--- src/rtl/data_mem_ctrl_pkg.sv ---
// data_mem_ctrl_pkg -- shared CPU data-memory definitions.
//   DMC_*        : data-memory command encodings driven by the control unit
//   wb_entry_t   : one write-buffer entry (word address + store data)
//   word_addr()  : rebuilds a byte address from a stored word address
package data_mem_ctrl_pkg;

   localparam logic [1:0] DMC_IDLE  = 2'b00;
   localparam logic [1:0] DMC_LOAD  = 2'b01;
   localparam logic [1:0] DMC_STORE = 2'b10;

   // Only the word address is kept; stores are always word-aligned in memory.
   typedef struct packed {
      logic [29:0] wa;
      logic [31:0] data;
   } wb_entry_t;

   function automatic logic [31:0] word_addr(input logic [29:0] wa);
      return {wa, 2'b00};
   endfunction

endpackage

--- src/rtl/data_mem_ctrl_if.sv ---
// data_mem_ctrl_if -- CPU MEM-stage, memory and status signals of the
// data-memory controller.
//   CPU side    : req_d_valid, dmc, daddr, dout -> ; din <-
//   memory side : mem_raddr, mem_rdata (combinational read),
//                 mem_wvalid/mem_wready/mem_waddr/mem_wdata (write handshake)
//   status      : wb_full, wb_empty, wb_count, err
// Modport slave is the controller, master is the CPU/memory environment.
interface data_mem_ctrl_if #(
   parameter int DEPTH = 4
);
   localparam int CW = $clog2(DEPTH) + 1;

   logic          req_d_valid;
   logic [1:0]    dmc;
   logic [31:0]   daddr;
   logic [31:0]   dout;
   logic [31:0]   din;
   logic [31:0]   mem_raddr;
   logic [31:0]   mem_rdata;
   logic          mem_wvalid;
   logic          mem_wready;
   logic [31:0]   mem_waddr;
   logic [31:0]   mem_wdata;
   logic          wb_full;
   logic          wb_empty;
   logic [CW-1:0] wb_count;
   logic          err;

   modport slave (
      input  req_d_valid, dmc, daddr, dout, mem_rdata, mem_wready,
      output din, mem_raddr, mem_wvalid, mem_waddr, mem_wdata,
             wb_full, wb_empty, wb_count, err
   );

   modport master (
      output req_d_valid, dmc, daddr, dout, mem_rdata, mem_wready,
      input  din, mem_raddr, mem_wvalid, mem_waddr, mem_wdata,
             wb_full, wb_empty, wb_count, err
   );
endinterface

--- src/rtl/data_mem_ctrl_store_fifo.sv ---
// data_mem_ctrl_store_fifo -- Store_FIFO: write-buffer storage and pointers.
//   push_i/wentry_i : enqueue an entry (caller only pushes when not full or
//                     when popping in the same cycle)
//   pop_i           : dequeue head (caller only pops when not empty)
//   head_o          : oldest entry
//   slots_o         : raw storage, indexed physically, for forwarding search
//   rd_idx_o        : physical index of the head
//   count_o/full_o/empty_o : occupancy
module data_mem_ctrl_store_fifo
   import data_mem_ctrl_pkg::*;
#(
   parameter  int DEPTH = 4,
   localparam int AW    = $clog2(DEPTH),
   localparam int CW    = AW + 1
) (
   input  logic                   clk,
   input  logic                   rst_n,
   input  logic                   push_i,
   input  logic                   pop_i,
   input  wb_entry_t              wentry_i,
   output wb_entry_t              head_o,
   output wb_entry_t [DEPTH-1:0]  slots_o,
   output logic [AW-1:0]          rd_idx_o,
   output logic [CW-1:0]          count_o,
   output logic                   full_o,
   output logic                   empty_o
);

   // Pointers carry one extra bit so full and empty differ at equal indices.
   logic [CW-1:0]         wr_ptr_q, wr_ptr_d;
   logic [CW-1:0]         rd_ptr_q, rd_ptr_d;
   wb_entry_t [DEPTH-1:0] slots_q;

   assign wr_ptr_d = push_i ? wr_ptr_q + CW'(1) : wr_ptr_q;
   assign rd_ptr_d = pop_i  ? rd_ptr_q + CW'(1) : rd_ptr_q;

   always_ff @(posedge clk or negedge rst_n) begin
      if (!rst_n) begin
         wr_ptr_q <= '0;
         rd_ptr_q <= '0;
      end else begin
         wr_ptr_q <= wr_ptr_d;
         rd_ptr_q <= rd_ptr_d;
      end
   end

   // Data storage is not reset; stale slots are never visible past count.
   always_ff @(posedge clk) begin
      if (push_i) slots_q[wr_ptr_q[AW-1:0]] <= wentry_i;
   end

   assign count_o  = wr_ptr_q - rd_ptr_q;
   assign full_o   = (count_o == CW'(DEPTH));
   assign empty_o  = (count_o == '0);
   assign rd_idx_o = rd_ptr_q[AW-1:0];
   assign head_o   = slots_q[rd_ptr_q[AW-1:0]];
   assign slots_o  = slots_q;

endmodule

--- src/rtl/data_mem_ctrl.sv ---
// data_mem_ctrl -- CPU data-memory controller with a posted store buffer.
//   clk, rst_n : clock, asynchronous active-low reset
//   bus        : data_mem_ctrl_if.slave (CPU request, combinational memory
//                read, write handshake to memory, buffer status, sticky err)
// Stores are queued word-aligned and drained in order; loads read memory
// combinationally, overridden by the youngest matching buffered store.
module data_mem_ctrl
   import data_mem_ctrl_pkg::*;
#(
   parameter int DEPTH = 4
) (
   input  logic            clk,
   input  logic            rst_n,
   data_mem_ctrl_if.slave  bus
);

   localparam int AW = $clog2(DEPTH);
   localparam int CW = AW + 1;

   logic                  store, pop, push, full, empty;
   logic                  err_q, err_d;
   logic [AW-1:0]         rd_idx, fwd_idx;
   logic [CW-1:0]         count;
   logic [31:0]           fwd_data;
   wb_entry_t             head, wentry;
   wb_entry_t [DEPTH-1:0] slots;

   assign store  = bus.req_d_valid && (bus.dmc == DMC_STORE);
   assign pop    = !empty && bus.mem_wready;
   // A full buffer still accepts a store when its head leaves in that cycle.
   assign push   = store && (!full || pop);
   assign wentry = '{wa: bus.daddr[31:2], data: bus.dout};

   assign err_d = err_q
                | (store && (bus.daddr[1:0] != 2'b00))
                | (store && full && !pop);

   always_ff @(posedge clk or negedge rst_n) begin
      if (!rst_n) err_q <= 1'b0;
      else        err_q <= err_d;
   end

   data_mem_ctrl_store_fifo #(.DEPTH(DEPTH)) u_store_fifo (
      .clk      (clk),
      .rst_n    (rst_n),
      .push_i   (push),
      .pop_i    (pop),
      .wentry_i (wentry),
      .head_o   (head),
      .slots_o  (slots),
      .rd_idx_o (rd_idx),
      .count_o  (count),
      .full_o   (full),
      .empty_o  (empty)
   );

   // Walk live entries oldest to youngest so the last hit wins. The head
   // being popped this cycle is still live here (count not yet updated).
   always_comb begin
      fwd_data = bus.mem_rdata;
      fwd_idx  = '0;
      for (int k = 0; k < DEPTH; k++) begin
         fwd_idx = rd_idx + AW'(k);
         if ((CW'(k) < count) && (slots[fwd_idx].wa == bus.daddr[31:2]))
            fwd_data = slots[fwd_idx].data;
      end
   end

   assign bus.din        = fwd_data;
   assign bus.mem_raddr  = bus.daddr;
   assign bus.mem_wvalid = !empty;
   assign bus.mem_waddr  = word_addr(head.wa);
   assign bus.mem_wdata  = head.data;
   assign bus.wb_full    = full;
   assign bus.wb_empty   = empty;
   assign bus.wb_count   = count;
   assign bus.err        = err_q;

endmodule

--- src/flat_wrapper.sv ---
// flat-port wrapper written by rule: the top's interface ports become plain ports
module data_mem_ctrl_flat import data_mem_ctrl_pkg::*;
#(
   parameter int DEPTH = 4
)
  (clk, rst_n, bus_req_d_valid, bus_dmc, bus_daddr, bus_dout, bus_mem_rdata, bus_mem_wready, bus_din, bus_mem_raddr, bus_mem_wvalid, bus_mem_waddr, bus_mem_wdata, bus_wb_full, bus_wb_empty, bus_wb_count, bus_err);
  data_mem_ctrl_if #(.DEPTH(DEPTH)) bus_i ();
  input  logic clk;
  input  logic rst_n;
  input wire logic [$bits(bus_i.req_d_valid)-1:0] bus_req_d_valid;
  input wire logic [$bits(bus_i.dmc)-1:0] bus_dmc;
  input wire logic [$bits(bus_i.daddr)-1:0] bus_daddr;
  input wire logic [$bits(bus_i.dout)-1:0] bus_dout;
  input wire logic [$bits(bus_i.mem_rdata)-1:0] bus_mem_rdata;
  input wire logic [$bits(bus_i.mem_wready)-1:0] bus_mem_wready;
  output wire logic [$bits(bus_i.din)-1:0] bus_din;
  output wire logic [$bits(bus_i.mem_raddr)-1:0] bus_mem_raddr;
  output wire logic [$bits(bus_i.mem_wvalid)-1:0] bus_mem_wvalid;
  output wire logic [$bits(bus_i.mem_waddr)-1:0] bus_mem_waddr;
  output wire logic [$bits(bus_i.mem_wdata)-1:0] bus_mem_wdata;
  output wire logic [$bits(bus_i.wb_full)-1:0] bus_wb_full;
  output wire logic [$bits(bus_i.wb_empty)-1:0] bus_wb_empty;
  output wire logic [$bits(bus_i.wb_count)-1:0] bus_wb_count;
  output wire logic [$bits(bus_i.err)-1:0] bus_err;
  assign bus_i.req_d_valid = bus_req_d_valid;
  assign bus_i.dmc = bus_dmc;
  assign bus_i.daddr = bus_daddr;
  assign bus_i.dout = bus_dout;
  assign bus_i.mem_rdata = bus_mem_rdata;
  assign bus_i.mem_wready = bus_mem_wready;
  assign bus_din = bus_i.din;
  assign bus_mem_raddr = bus_i.mem_raddr;
  assign bus_mem_wvalid = bus_i.mem_wvalid;
  assign bus_mem_waddr = bus_i.mem_waddr;
  assign bus_mem_wdata = bus_i.mem_wdata;
  assign bus_wb_full = bus_i.wb_full;
  assign bus_wb_empty = bus_i.wb_empty;
  assign bus_wb_count = bus_i.wb_count;
  assign bus_err = bus_i.err;
  data_mem_ctrl #(.DEPTH(DEPTH)) u_core (.clk(clk), .rst_n(rst_n), .bus(bus_i));
endmodule
--- config.mk ---
export PLATFORM = asap7
export DESIGN_NAME = data_mem_ctrl_flat
export DESIGN_NICKNAME = d
export VERILOG_FILES = /design/src/rtl/data_mem_ctrl_pkg.sv /design/src/rtl/data_mem_ctrl_if.sv /design/src/rtl/data_mem_ctrl_store_fifo.sv /design/src/rtl/data_mem_ctrl.sv /design/src/flat_wrapper.sv
export SDC_FILE = /design/constraint.sdc
export NUM_CORES = 1
export LEC_CHECK = 0
export ABC_CLOCK_PERIOD_IN_PS = 620
export BUFFER_PORTS_ARGS = -buffer_cell BUFx2_ASAP7_75t_R
export CAP_MARGIN = 20
export CORE_ASPECT_RATIO = 2
export CORE_MARGIN = 2.5
export CORE_UTILIZATION = 50
export CORNER = TC
export DETAILED_ROUTE_END_ITERATION = 10
export PLACE_DENSITY_LB_ADDON = 0.05
export SYNTH_ARGS = -nofsm -noshare
export SYNTH_HDL_FRONTEND = slang
export SYNTH_HIERARCHICAL = 1
export SYNTH_MINIMUM_KEEP_SIZE = 0
export SYNTH_SLANG_ARGS = --single-unit
--- constraint.sdc ---
# times in ps, capacitances in fF
create_clock -name clk -period 620 [get_ports clk]
set_input_delay 31 -clock clk [delete_from_list [all_inputs] [get_ports clk]]
set_output_delay 31 -clock clk [all_outputs]
set_load 0.5 [all_outputs]
== Word-level counts from Yosys, hierarchy flattened ==
Cells that the tools add are included.

* Register bits after elaboration: 255
* Input port bits: 102
* Output and inout port bits: 135

* Reductions and logical operators: 17
* Order comparisons: 10
* Bitwise logic cells: 2
* Multiplexer cells: 15
* $add $sub $neg: 6
* Equal/unequal tests: 6

{| class="wikitable"
|+ Operator list
! cell !! number
|-
| $bmux 62 s2 || 4
|-
| $mux 62 || 5
|-
| $bwmux 248 || 1
|-
| $mux 32 || 4
|-
| $demux 62 s2 || 1
|-
| $eq 30x30->1 || 4
|-
| $lt 2x3->1 const B || 5
|-
| $logic_and 1x1->1 || 11
|-
| $add 3x1->3 const B || 2
|-
| $lt 1x3->1 const A || 2
|-
| $lt 2x3->1 const A || 2
|-
| $add 2x2->2 const B || 2
|-
| $eq 3x3->1 const B || 1
|-
| $logic_not 1->1 || 3
|-
| $logic_not 3->1 || 1
|-
| $sub 3x3->3 || 1
|-
| $add 2x1->2 const B || 1
|-
| $eq 2x2->1 const B || 1
|-
| $ge 2x1->1 const B || 1
|-
| $or 1x1->1 || 2
|-
| $reduce_bool 2->1 || 1
|-
| $logic_or 1x1->1 || 1
|}

== Longest topological paths before layout ==
Gate-level depths: netlist of the first run.

* Depth after elaboration: 8
* Gate-level depth with buffers: 18
* Depth with buffers taken out: 13

== Modules after synthesis ==
The synthesis of the first run kept the hierarchy.

{| class="wikitable"
|+ By module, submodules not included
! module !! times used !! cells each !! area an instance (um2)
|-
| data_mem_ctrl || 1 || 1959 || 190.079
|-
| data_mem_ctrl_store_fifo || 1 || 1470 || 178.561
|}

== Worst setup path before layout of the first run ==
No wires, ideal clock.

* Path type: register -> output
* Start: reg u_core.u_store_fifo.rd_ptr_q[1]
* End: out bus_din[10]
* Required time: 589.0 ps
* Stages on the path, launching flop included: 18
* Data arrival time: 509.7 ps
* Slack: 79.3 ps
* Path through: DFFASRHQNx1 > BUFx6f > BUFx6f > INVx2 > BUFx2 > BUFx6f > INVx3 > BUFx3 > AO21x1 > AO22x1 > OR5x1 > OR4x1 > OR5x1 > BUFx6f > BUFx3 > OR3x1 > AND3x1 > AOI211x1

* Longest elaborated chain between the ends: 8
* Elaborated cells between the ends (all ways): 28
* Those cells by class: 4 x add/sub; 4 x order compare; 4 x eq/ne; 12 x mux; 4 x reduce/logical

{| class="wikitable"
|+ Ends and longest elaborated chain
! what !! line !! text
|-
| start: declaration || data_mem_ctrl_store_fifo.sv:31 || <nowiki>logic [CW-1:0] rd_ptr_q, rd_ptr_d;</nowiki>
|-
| start signal: assignment || data_mem_ctrl_store_fifo.sv:43 || <nowiki>rd_ptr_q <= rd_ptr_d;</nowiki>
|-
| $add 2x1->2 / $bmux 62 s2 (equally long branches) || data_mem_ctrl.sv:63, data_mem_ctrl.sv:64, data_mem_ctrl.sv:65 ||
|-
| $bmux 62 s2 / $mux 62 (equally long branches) || data_mem_ctrl.sv:64, data_mem_ctrl.sv:65 ||
|-
| $mux 62 (not written as such) / $eq 30x30->1 (equally long branches) || data_mem_ctrl.sv:64 || <nowiki>if ((CW'(k) < count) && (slots[fwd_idx].wa == bus.daddr[31:2]))</nowiki>
|-
| $eq 30x30->1 / $logic_and 1x1->1 (equally long branches) || data_mem_ctrl.sv:64 ||
|-
| $logic_and 1x1->1 / $mux 32 (equally long branches) || data_mem_ctrl.sv:64 ||
|-
| $mux 32 (2 in series) || data_mem_ctrl.sv:64 ||
|-
| $mux 32 * || data_mem_ctrl.sv:64 ||
|-
| end: declaration || flat_wrapper.sv:16 || <nowiki>output wire logic [$bits(bus_i.din)-1:0] bus_din;</nowiki>
|}

Mark *: on every way between the ends. The rest lies on a longest branch, timed or not. The select of a mux whose other input is x is not followed.

== Final worst setup path of the first run ==
* Start: reg u_core.u_store_fifo.rd_ptr_q[0]
* End: out bus_din[3]

The elaborated chain is that of the path after synthesis.

==> metrics.md, run 1 <==
| Metric | Value |
|---|---|
| Share of total power in combinational logic | 75.5% |
| WL final | 12.4 mm |
| Worst Hold Class | primary input to flop |
| Total Routing Usage GR | 13.2% |
| Final Skew | 6.79 ps |
| Max-slew violations | 0 |
| Setup TNS | -1203 ps |
| Post-synth cell types | 47 |
| Total gr overflow | 0 |
| Tcrit/Tclk final | 107% |
| Avg Synthesized Cell Area | 0.108 µm² |
| Crit path from | u_core/u_store_fifo/rd_ptr_q[0]$_DFFE_PN0P_ |
| Design area | 397 µm² |
| Switching part of the total | 45.1% |
| Arrival time of the worst setup path | 632 ps |
| Unrepaired setup endpoints after global routing | yes |
| CTS max path bufs | 3 |
| Die H | 43.4 µm |
| Clk root buf | BUFx8 |
| DR pass1 iterations | 4 |
| Diodes inserted | 0 |
| DRT iter0 DRCs | 952 |
| Synth Flop Type | DFFHQNx1 |
| First-pass GRT wire length | 17.4 mm |
| Port bufs | 234 |
| Area after DPL | 373 µm² |
| Flip-flop and latch area | 75.0 µm² |
| LEAKAGE | 336 nW |
| CP cell instances | INVx4, BUFx6f, BUFx12f, OA211x2, NOR2x1, XNOR2x2, OR4x1, OR5x1, BUFx6f, BUFx12f, OR3x1, AND3x1, AOI211x1, BUFx3 |
| Detailed-route DRC error count | 0 |
| IO Pins | 237 |
| Hold Crit Start | bus_dout[17] |
| Worst Setup Path Type | flop to output port |
| Hold Vio Cnt, Final | 0 |
| Insertion delay to the later sink of the worst-skew pair | 87 ps |
| R2r startpoint | u_core/u_store_fifo/rd_ptr_q[1]$_DFFE_PN0P_ |
| Max IR drop VDD | 4810 µV |
| Dpl ws | -1.25 ps |
| Yosys Warn Count | 34 |
| Failing checks | setup timing |
| Flop pwr share | 18.2% |
| Vias in the first global route | 29200 |
| Sw power | 0.00264 W |
| CP Buf/Inv Count | 6 |
| Worst-path fanout max | 75 |
| Yosys top cell by area | DFFHQNx1 |
| Largest net degree at the start of global routing | 167 |
| Layout cell share with drive strength beyond 1 | 38.1% |
| Final worst setup slack | -42.9 ps |
| Sequential-to-total area share from yosys stat | 20.3% |
| Final ANT Viol Nets | 0 |
| Post-Synthesis Cells | 3429 |
| DR vias | 32800 |
| FFs w/ async S/R, synth | 2.75% |
| CP startpoint kind | flop |
| Placed Instances | 3679 |
| Core area | 728 µm² |
| Post-DR wirelength/cell | 3.22 µm |
| Die Wd | 24.2 µm |
| TritonCTS clock tree | built |
| Fillers | 4169 |
| Clock Sink Count | 255 |
| Rows | 141 |
| Outcome | finished, violations left |
| Min Tclk post-route | 663 ps |
| Clock power frac | 6.3% |
| Top-area cell type share of the netlist area | 19.6% |
| Inserted Clock Buffers | 15 |
| Flops & latches, synth | 255 |
| Syn-to-layout area delta | 7.82% |
| Family with the most delay on the worst path | simple AND/OR/NAND/NOR gates |
| Normalized max-slew margin | 4.57% |
| Final setup viols | 32 |
| Crit end category | output port |
| Slowest stage delay, CP | 72 ps |
| Gp weighted congestion | 0.720 |
| Internal power | 0.00321 W |
| Footprint of the multi-input gates | 245 µm² |
| Drt via density | 8.50 |
| Total power | 0.00585 W |
| Detail Placement HPWL | 8.81 mm |
| Die area | 0.00105 mm² |
| Clk slew on worst S/H paths | 20 ps |
| Worst path slowest cell | OA211x2 |
| Synth Cell Area | 369 µm² |
| Worst-Margin Slew | 305 ps |
| CP required | 589 ps |
| Post-route insts no fill | 3859 |
| Maximum clock frequency | 1.51 GHz |
| Initial Util | 50.7% |
| Top cells by area, synth | DFFHQNx1 (20%), OA211x2 (11%), AO21x1 (11%), NAND2x1 (8.0%), INVx1 (5.1%) |
| Nets | 3672 |
| H-tree depth | 1 |
| P per Cell Area | 14700 mW/mm² |
| Max-Cap Viols | 0 |
==> worst reg2reg max path, stage delays in order, from the launching register on <==
cell and delay (ps):
DFFASRHQNx1 57, BUFx3 27, BUFx3 24, BUFx3 57, XNOR2x2 73, NAND2x1 14, NOR2x1 14, INVx1 14
AND2x2 23, OA21x2 43, BUFx6f 37, AND3x4 91, AND2x2 64, AO21x1 17
==> cells by family after synthesis <==
logic type                 synth area share (%)
DFF                                        20.3
and+or+nand+nor                            27.8
xor gates and xnor gates                   3.05
other                                    0.0356
adders and majority gates                0.0554
buffers and inverters                      13.4
AOI/OAI and AO/OA                          35.3
==> flip-flops by register name, summed over array words and instances, names as in the netlist <==
signal / count
u_core/bus.err: 1
u_core/u_store_fifo/rd_ptr_q: 3
u_core/u_store_fifo/slots_o: 248
u_core/u_store_fifo/wr_ptr_q: 3
==> power groups by stage <==
stage	Clock (W)	Combinational, W	Sequential, W
2_1_floorplan	0	0.00357	0.00107
3_3_place_gp	0	0.00414	0.00108
3_5_place_dp	0	0.00417	0.00109
4_1_cts	0.000368	0.00430	0.00106
5_1_grt	0.000381	0.00455	0.00107
6_report	0.000367	0.00442	0.00106
==> final timing paths <==
check,to,slack (ps),cells after the start
hold / removal,u_core/u_store_fifo/slots_o[17]$_DFFE_PP_,6,4
setup reg to reg,u_core/u_store_fifo/slots_o[19]$_DFFE_PP_,54,13
max in group asynchronous,u_core/u_store_fifo/wr_ptr_q[0]$_DFFE_PN0P_,579,6
setup / recovery,bus_din[3],-43,14
hold reg to reg,u_core/u_store_fifo/slots_o[48]$_DFFE_PP_,72,2
min in group asynchronous,u_core/bus.err$_DFF_PN0_,16,6
==> layout by cell type (no fill, tap or decap), types with 20 or more instances in the layout <==
master      n
AO21x1    461
INVx1     424
OA211x2   362
NAND2x1   334
BUFx2     300
DFFHQNx1  248
AND2x2    164
OA21x2    157
NOR2x1    156
AND4x1    132
OR3x1     119
BUFx3      95
OR4x1      68
XNOR2x2    58
AND3x1     54
AO21x2     43
AOI211x1   42
AND5x1     34
BUFx6f     31
AOI21x1    29
AOI22x1    28
OAI21x1    27
OR2x2      23
OA22x2     21
BUFx12f    20
==> synth_stat cells (3+ instances only) <==
| master | instances |
|---|---|
| AND2x2 | 164 |
| AND3x1 | 54 |
| AND4x1 | 133 |
| AND5x1 | 34 |
| AO211x2 | 10 |
| AO21x1 | 463 |
| AO21x2 | 41 |
| AO221x1 | 3 |
| AO22x1 | 13 |
| AOI211x1 | 42 |
| AOI21x1 | 29 |
| AOI22x1 | 28 |
| BUFx12f | 4 |
| BUFx2 | 247 |
| BUFx3 | 52 |
| BUFx4f | 8 |
| BUFx6f | 40 |
| DFFASRHQNx1 | 7 |
| DFFHQNx1 | 248 |
| INVx1 | 426 |
| NAND2x1 | 336 |
| NAND3x1 | 6 |
| NOR2x1 | 159 |
| NOR3x1 | 3 |
| OA211x2 | 362 |
| OA21x2 | 157 |
| OA22x2 | 21 |
| OAI21x1 | 27 |
| OAI22x1 | 11 |
| OR2x2 | 23 |
| OR3x1 | 119 |
| OR4x1 | 68 |
| OR5x1 | 6 |
| XNOR2x2 | 58 |
| XOR2x2 | 12 |
==> area by class of cell <==
cell class	count	share of cell area (%)
tap	282	2.07
clock buffer	20	1.32
sequential	255	18.9
clock inverter	5	0.114
tie	9	0.0990
timing repair buffer	468	11.1
inverter	431	4.93
multi-input combinational	2389	61.5
==> metal layers <==
layer | vias to the layer above | GRT usage (%) | wire, µm
M1 | 12200 | - | -
M2 | 18000 | 23.8 | 3760
M3 | 2155 | 31.3 | 6870
M4 | 422 | 2.31 | 967
M5 | 10 | 5.37 | 781
M6 | 10 | 0.0231 | 3
M7 | - | 0.397 | 49
==> repair_timing <==
| action | 4_1_cts | 5_1_grt |
|---|---|---|
| pin swaps | 23 | 34 |
| hold endpoints to repair | 191 | 0 |
| hold buffers | 96 | 0 |
| resized for setup | 88 | 54 |
| gates cloned | 12 | 6 |
| setup endpoints to repair | 47 | 46 |
| setup buffers | 22 | 18 |
==> through the flow <==
stage,hold slack [ps],util (%)
2_1_floorplan,9.84,-
3_3_place_gp,32.4,51.2
3_5_place_dp,32.5,51.2
4_1_cts,0.584,54.0
5_1_grt,0.893,54.6
6_report,5.84,54.6
(Power assumes the default switching activity.)
==> run 2, diff against run 1 <==
--- a/config.mk
+++ b/config.mk
@@ -5,11 +5,12 @@
 export SDC_FILE = /design/constraint.sdc
 export NUM_CORES = 1
 export LEC_CHECK = 0
+export ABC_AREA = 1
 export ABC_CLOCK_PERIOD_IN_PS = 620
 export BUFFER_PORTS_ARGS = -buffer_cell BUFx2_ASAP7_75t_R
 export CAP_MARGIN = 20
 export CORE_ASPECT_RATIO = 2
-export CORE_MARGIN = 2.5
+export CORE_MARGIN = 1
 export CORE_UTILIZATION = 50
 export CORNER = TC
 export DETAILED_ROUTE_END_ITERATION = 10
==> run 2 against run 1 <==
Compared with the run above:
- the flow still finishes with violations (setup timing)
- register-to-register slack better by 22 ps
- cell area up 18%
- via count up 1.0%
- sequential cell count unchanged
- fmax up 0.65%
- clock power up 2%
- worst hold slack worse by 0.92 ps
- first-iteration DRC count down 59%
- die area down 7.7%
- count of clock-buffer cells in the layout unchanged
- critical path type unchanged
- critical path depth up 3
- largest cell class unchanged
==> metrics.md, run 2 <==
| Metric | Value |
|---|---|
| H-tree depth | 1 (unchanged) |
| Drt via density | 7.30 (was 8.50) |
| Arrival time of the worst setup path | 628 ps (was 632 ps) |
| Total Routing Usage GR | 14.3% (was 13.2%) |
| Post-synth cell types | 31 (was 47) |
| Top cells by area, synth | OAI21x1 (18%), DFFHQNx1 (17%), NAND2x1 (14%), NOR2x1 (9.1%), AOI21x1 (8.1%) (was DFFHQNx1 (20%), OA211x2 (11%), AO21x1 (11%), NAND2x1 (8.0%), INVx1 (5.1%)) |
| Largest net degree at the start of global routing | 129 (was 167) |
| Setup TNS | -1029 ps (was -1203 ps) |
| Synth Cell Area | 421 µm² (was 369 µm²) |
| Outcome | finished, violations left (unchanged) |
| Max IR drop VDD | 8290 µV (was 4810 µV) |
| Yosys Warn Count | 34 (unchanged) |
| Normalized max-slew margin | 11.9% (was 4.57%) |
| CP required | 589 ps (about the same) |
| Insertion delay to the later sink of the worst-skew pair | 91 ps (was 87 ps) |
| Syn-to-layout area delta | 11.6% (was 7.82%) |
| Port bufs | 234 (unchanged) |
| Post-Synthesis Cells | 3968 (was 3429) |
| Fillers | 4971 (was 4169) |
| Total gr overflow | 0 (unchanged) |
| Failing checks | setup timing (unchanged) |
| Worst Setup Path Type | flop to output port (unchanged) |
| DRT iter0 DRCs | 395 (was 952) |
| CP cell instances | INVx4, BUFx24, AO21x1, AOI21x1, NOR2x1, NAND2x1, NOR2x1, NAND2x1, NOR2x1, NAND2x1, BUFx10, BUFx12f, BUFx12f, OAI21x1, AOI21x1, OAI21x1, BUFx3 (was INVx4, BUFx6f, BUFx12f, OA211x2, NOR2x1, XNOR2x2, OR4x1, OR5x1, BUFx6f, BUFx12f, OR3x1, AND3x1, AOI211x1, BUFx3) |
| Max-slew violations | 0 (unchanged) |
| LEAKAGE | 395 nW (was 336 nW) |
| Vias in the first global route | 30200 (was 29200) |
| Worst Hold Class | primary input to flop (unchanged) |
| Rows | 151 (was 141) |
| Worst-Margin Slew | 282 ps (was 305 ps) |
| Count leader, synth | NAND2x1 (was AO21x1) |
| FFs w/ async S/R, synth | 2.75% (unchanged) |
| CP Buf/Inv Count | 6 (unchanged) |
| Initial Util | 50.5% (was 50.7%) |
| WL final | 12.0 mm (was 12.4 mm) |
| P per Cell Area | 14900 mW/mm² (was 14700 mW/mm²) |
| Design area | 470 µm² (was 397 µm²) |
| Final setup viols | 32 (unchanged) |
| Inserted Clock Buffers | 15 (unchanged) |
| Layout cell share with drive strength beyond 1 | 24.4% (was 38.1%) |
| Die Wd | 22.5 µm (was 24.2 µm) |
| TritonCTS clock tree | built (unchanged) |
| Nets | 4334 (was 3672) |
| Final worst setup slack | -38.6 ps (was -42.9 ps) |
| Yosys top cell by area | OAI21x1 (was DFFHQNx1) |
| Die H | 43.0 µm (was 43.4 µm) |
| Clk slew on worst S/H paths | 19 ps (was 20 ps) |
| IO Pins | 237 (unchanged) |
| CTS max path bufs | 3 (unchanged) |
| Family with the most delay on the worst path | buffers and inverters (was simple AND/OR/NAND/NOR gates) |
| Area after DPL | 433 µm² (was 373 µm²) |
| Maximum clock frequency | 1.52 GHz (was 1.51 GHz) |
| First-pass GRT wire length | 17.3 mm (was 17.4 mm) |
| Clock Sink Count | 255 (unchanged) |
| Worst-path fanout max | 71 (was 75) |
| Crit end category | output port (unchanged) |
| Commonest non-fill, non-tap cell in the layout | OAI21x1 (was AO21x1) |
| Hold Vio Cnt, Final | 0 (unchanged) |
| Number of flip-flops under the largest register name | 248 (unchanged) |
| Flops & latches, synth | 255 (unchanged) |
| Post-DR wirelength/cell | 2.65 µm (was 3.22 µm) |
| Dpl ws | 44.6 ps (was -1.25 ps) |
| Sequential-to-total area share from yosys stat | 17.8% (was 20.3%) |
| Diodes inserted | 0 (unchanged) |
| Clk root buf | BUFx8 (unchanged) |
| DR vias | 33200 (was 32800) |
| Detail Placement HPWL | 8.77 mm (was 8.81 mm) |
| Avg Synthesized Cell Area | 0.106 µm² (was 0.108 µm²) |
| Worst path slowest cell | DFFASRHQNx1 (was OA211x2) |
| Unrepaired setup endpoints after global routing | yes (unchanged) |
| Slowest stage delay, CP | 71 ps (was 72 ps) |
| Commonest cells after routing, fill and taps aside | OAI21x1 (661), NAND2x1 (650), INVx1 (424) (was AO21x1 (461), INVx1 (424), OA211x2 (362)) |
| CP startpoint kind | flop (unchanged) |
| Final Skew | 12.6 ps (was 6.79 ps) |
| Top-area cell type share of the netlist area | 18.3% (was 19.6%) |
| Min Tclk post-route | 659 ps (was 663 ps) |
| DR pass1 iterations | 4 (unchanged) |
| Gp weighted congestion | 0.615 (was 0.720) |
| Core area | 834 µm² (was 728 µm²) |
| Max-Cap Viols | 0 (unchanged) |
| Synth Flop Type | DFFHQNx1 (unchanged) |
| Detailed-route DRC error count | 0 (unchanged) |
| Tcrit/Tclk final | 106% (was 107%) |
| Synth cell count leaders | NAND2x1 (680), OAI21x1 (661), NOR2x1 (436) (was AO21x1 (463), INVx1 (426), OA211x2 (362)) |
| Final ANT Viol Nets | 0 (unchanged) |
| Die area | 969 µm² (was 0.00105 mm²) |
[run 2: changes by cell type after synthesis, sizes merged, moves of 51 or more]
cell | previous run | this run
NOR2 | 160 | 439
OA211 | 362 | 0
OR3 | 119 | 4
AO21 | 504 | 320
OAI21 | 27 | 661
OR4 | 68 | 0
AND2 | 164 | 253
XNOR2 | 58 | 7
OA21 | 157 | 16
NAND2 | 337 | 685
AOI21 | 29 | 293
AND4 | 133 | 0
[run 2: timing repair]
action                                  in CTS  in global routing
endpoints found under the setup margin      32                 32
setup buffers                               18                 29
endpoints found under the hold margin      255                  1
gates resized for setup                     93                106
cloned                                       7                 16
pin swaps                                   15                 29
hold buffers                               161                  1
[run 2: worst register-to-register path: stages, from the launching register on]
cell,delay [ps]
DFFASRHQNx1,60
BUFx6f,29
BUFx3,28
BUFx24,31
XNOR2x2,46
BUFx3,19
NAND2x1,19
AOI21x1,25
OA21x2,35
INVx1,8
AND2x2,34
NAND2x2,23
NOR2x2,29
BUFx6f,32
BUFx6f,60
NAND2x1,18
BUFx2,22
OAI21x1,7
[run 2: worst paths after layout]
check	slack, ps	depth (start not counted)	from	endpoint
setup / recovery	-39	17	u_core/u_store_fifo/rd_ptr_q[1]$_DFFE_PN0P_	bus_din[8]
hold / removal	5	5	bus_dout[30]	u_core/u_store_fifo/slots_o[30]$_DFFE_PP_
setup reg to reg	76	17	u_core/u_store_fifo/rd_ptr_q[0]$_DFFE_PN0P_	u_core/u_store_fifo/slots_o[11]$_DFFE_PP_
hold reg to reg	51	1	u_core/u_store_fifo/slots_o[9]$_DFFE_PP_	u_core/u_store_fifo/slots_o[9]$_DFFE_PP_
max in group asynchronous	585	6	rst_n	u_core/u_store_fifo/wr_ptr_q[1]$_DFFE_PN0P_
min in group asynchronous	11	6	rst_n	u_core/bus.err$_DFF_PN0_
[run 2: where the power goes]
group	switching [W]	total, W	internal [W]
logic	0.00345	0.00562	0.00217
clock network	0.000185	0.000373	0.000188
registers	0.0000976	0.00101	0.000915
total	0.00374	0.00700	0.00327
[run 2: cell families after synthesis]
group           Yosys count  synth area share [%]
simple gates           1540                  33.4
compound gates         1356                  35.8
buf+inv                 758                  10.8
flops                   255                  17.8
xor+xnor                 55                  2.10
other cells               3                0.0312
fa+ha+maj                 1                0.0485
[run 2: through the flow]
stage / hold WS, ps / instances / utilization [%] / power, W
after CTS: 0.0257 / 4496 / 54.9 / 0.00675
after floorplan: 9.84 / 3974 / - / 0.00555
after global routing: 0.344 / 4542 / 56.3 / 0.00726
after detailed placement: 32.8 / 4284 / 51.9 / 0.00626
final: 4.92 / 4542 / 56.3 / 0.00700
after global placement: 32.9 / 4284 / 51.9 / 0.00625
[run 2: area by class of cell]
cell class	instances	area, µm²	area share (%)
Inverter	431	19.7	4.19
Tie cell	9	0.394	0.0838
Tap cell	302	8.81	1.87
Timing Repair inverter	2	0.204	0.0434
Timing Repair Buffer	565	55.0	11.7
Sequential cell	255	75.0	16.0
Multi-Input combinational cell	2952	305	64.9
Clock buffer	20	5.37	1.14
Clock inverter	6	0.583	0.124
[run 2: routing by layer]
layer,vias to the layer above,track usage (%),part of all wire (%),wire length [µm]
M1,13200,-,-,-
M3,1237,36.0,59,7060
M2,18500,27.6,33,4010
M6,0,0,0,0
M7,-,0,0,0
M5,0,2.54,2.8,332
M4,174,1.42,5.2,622
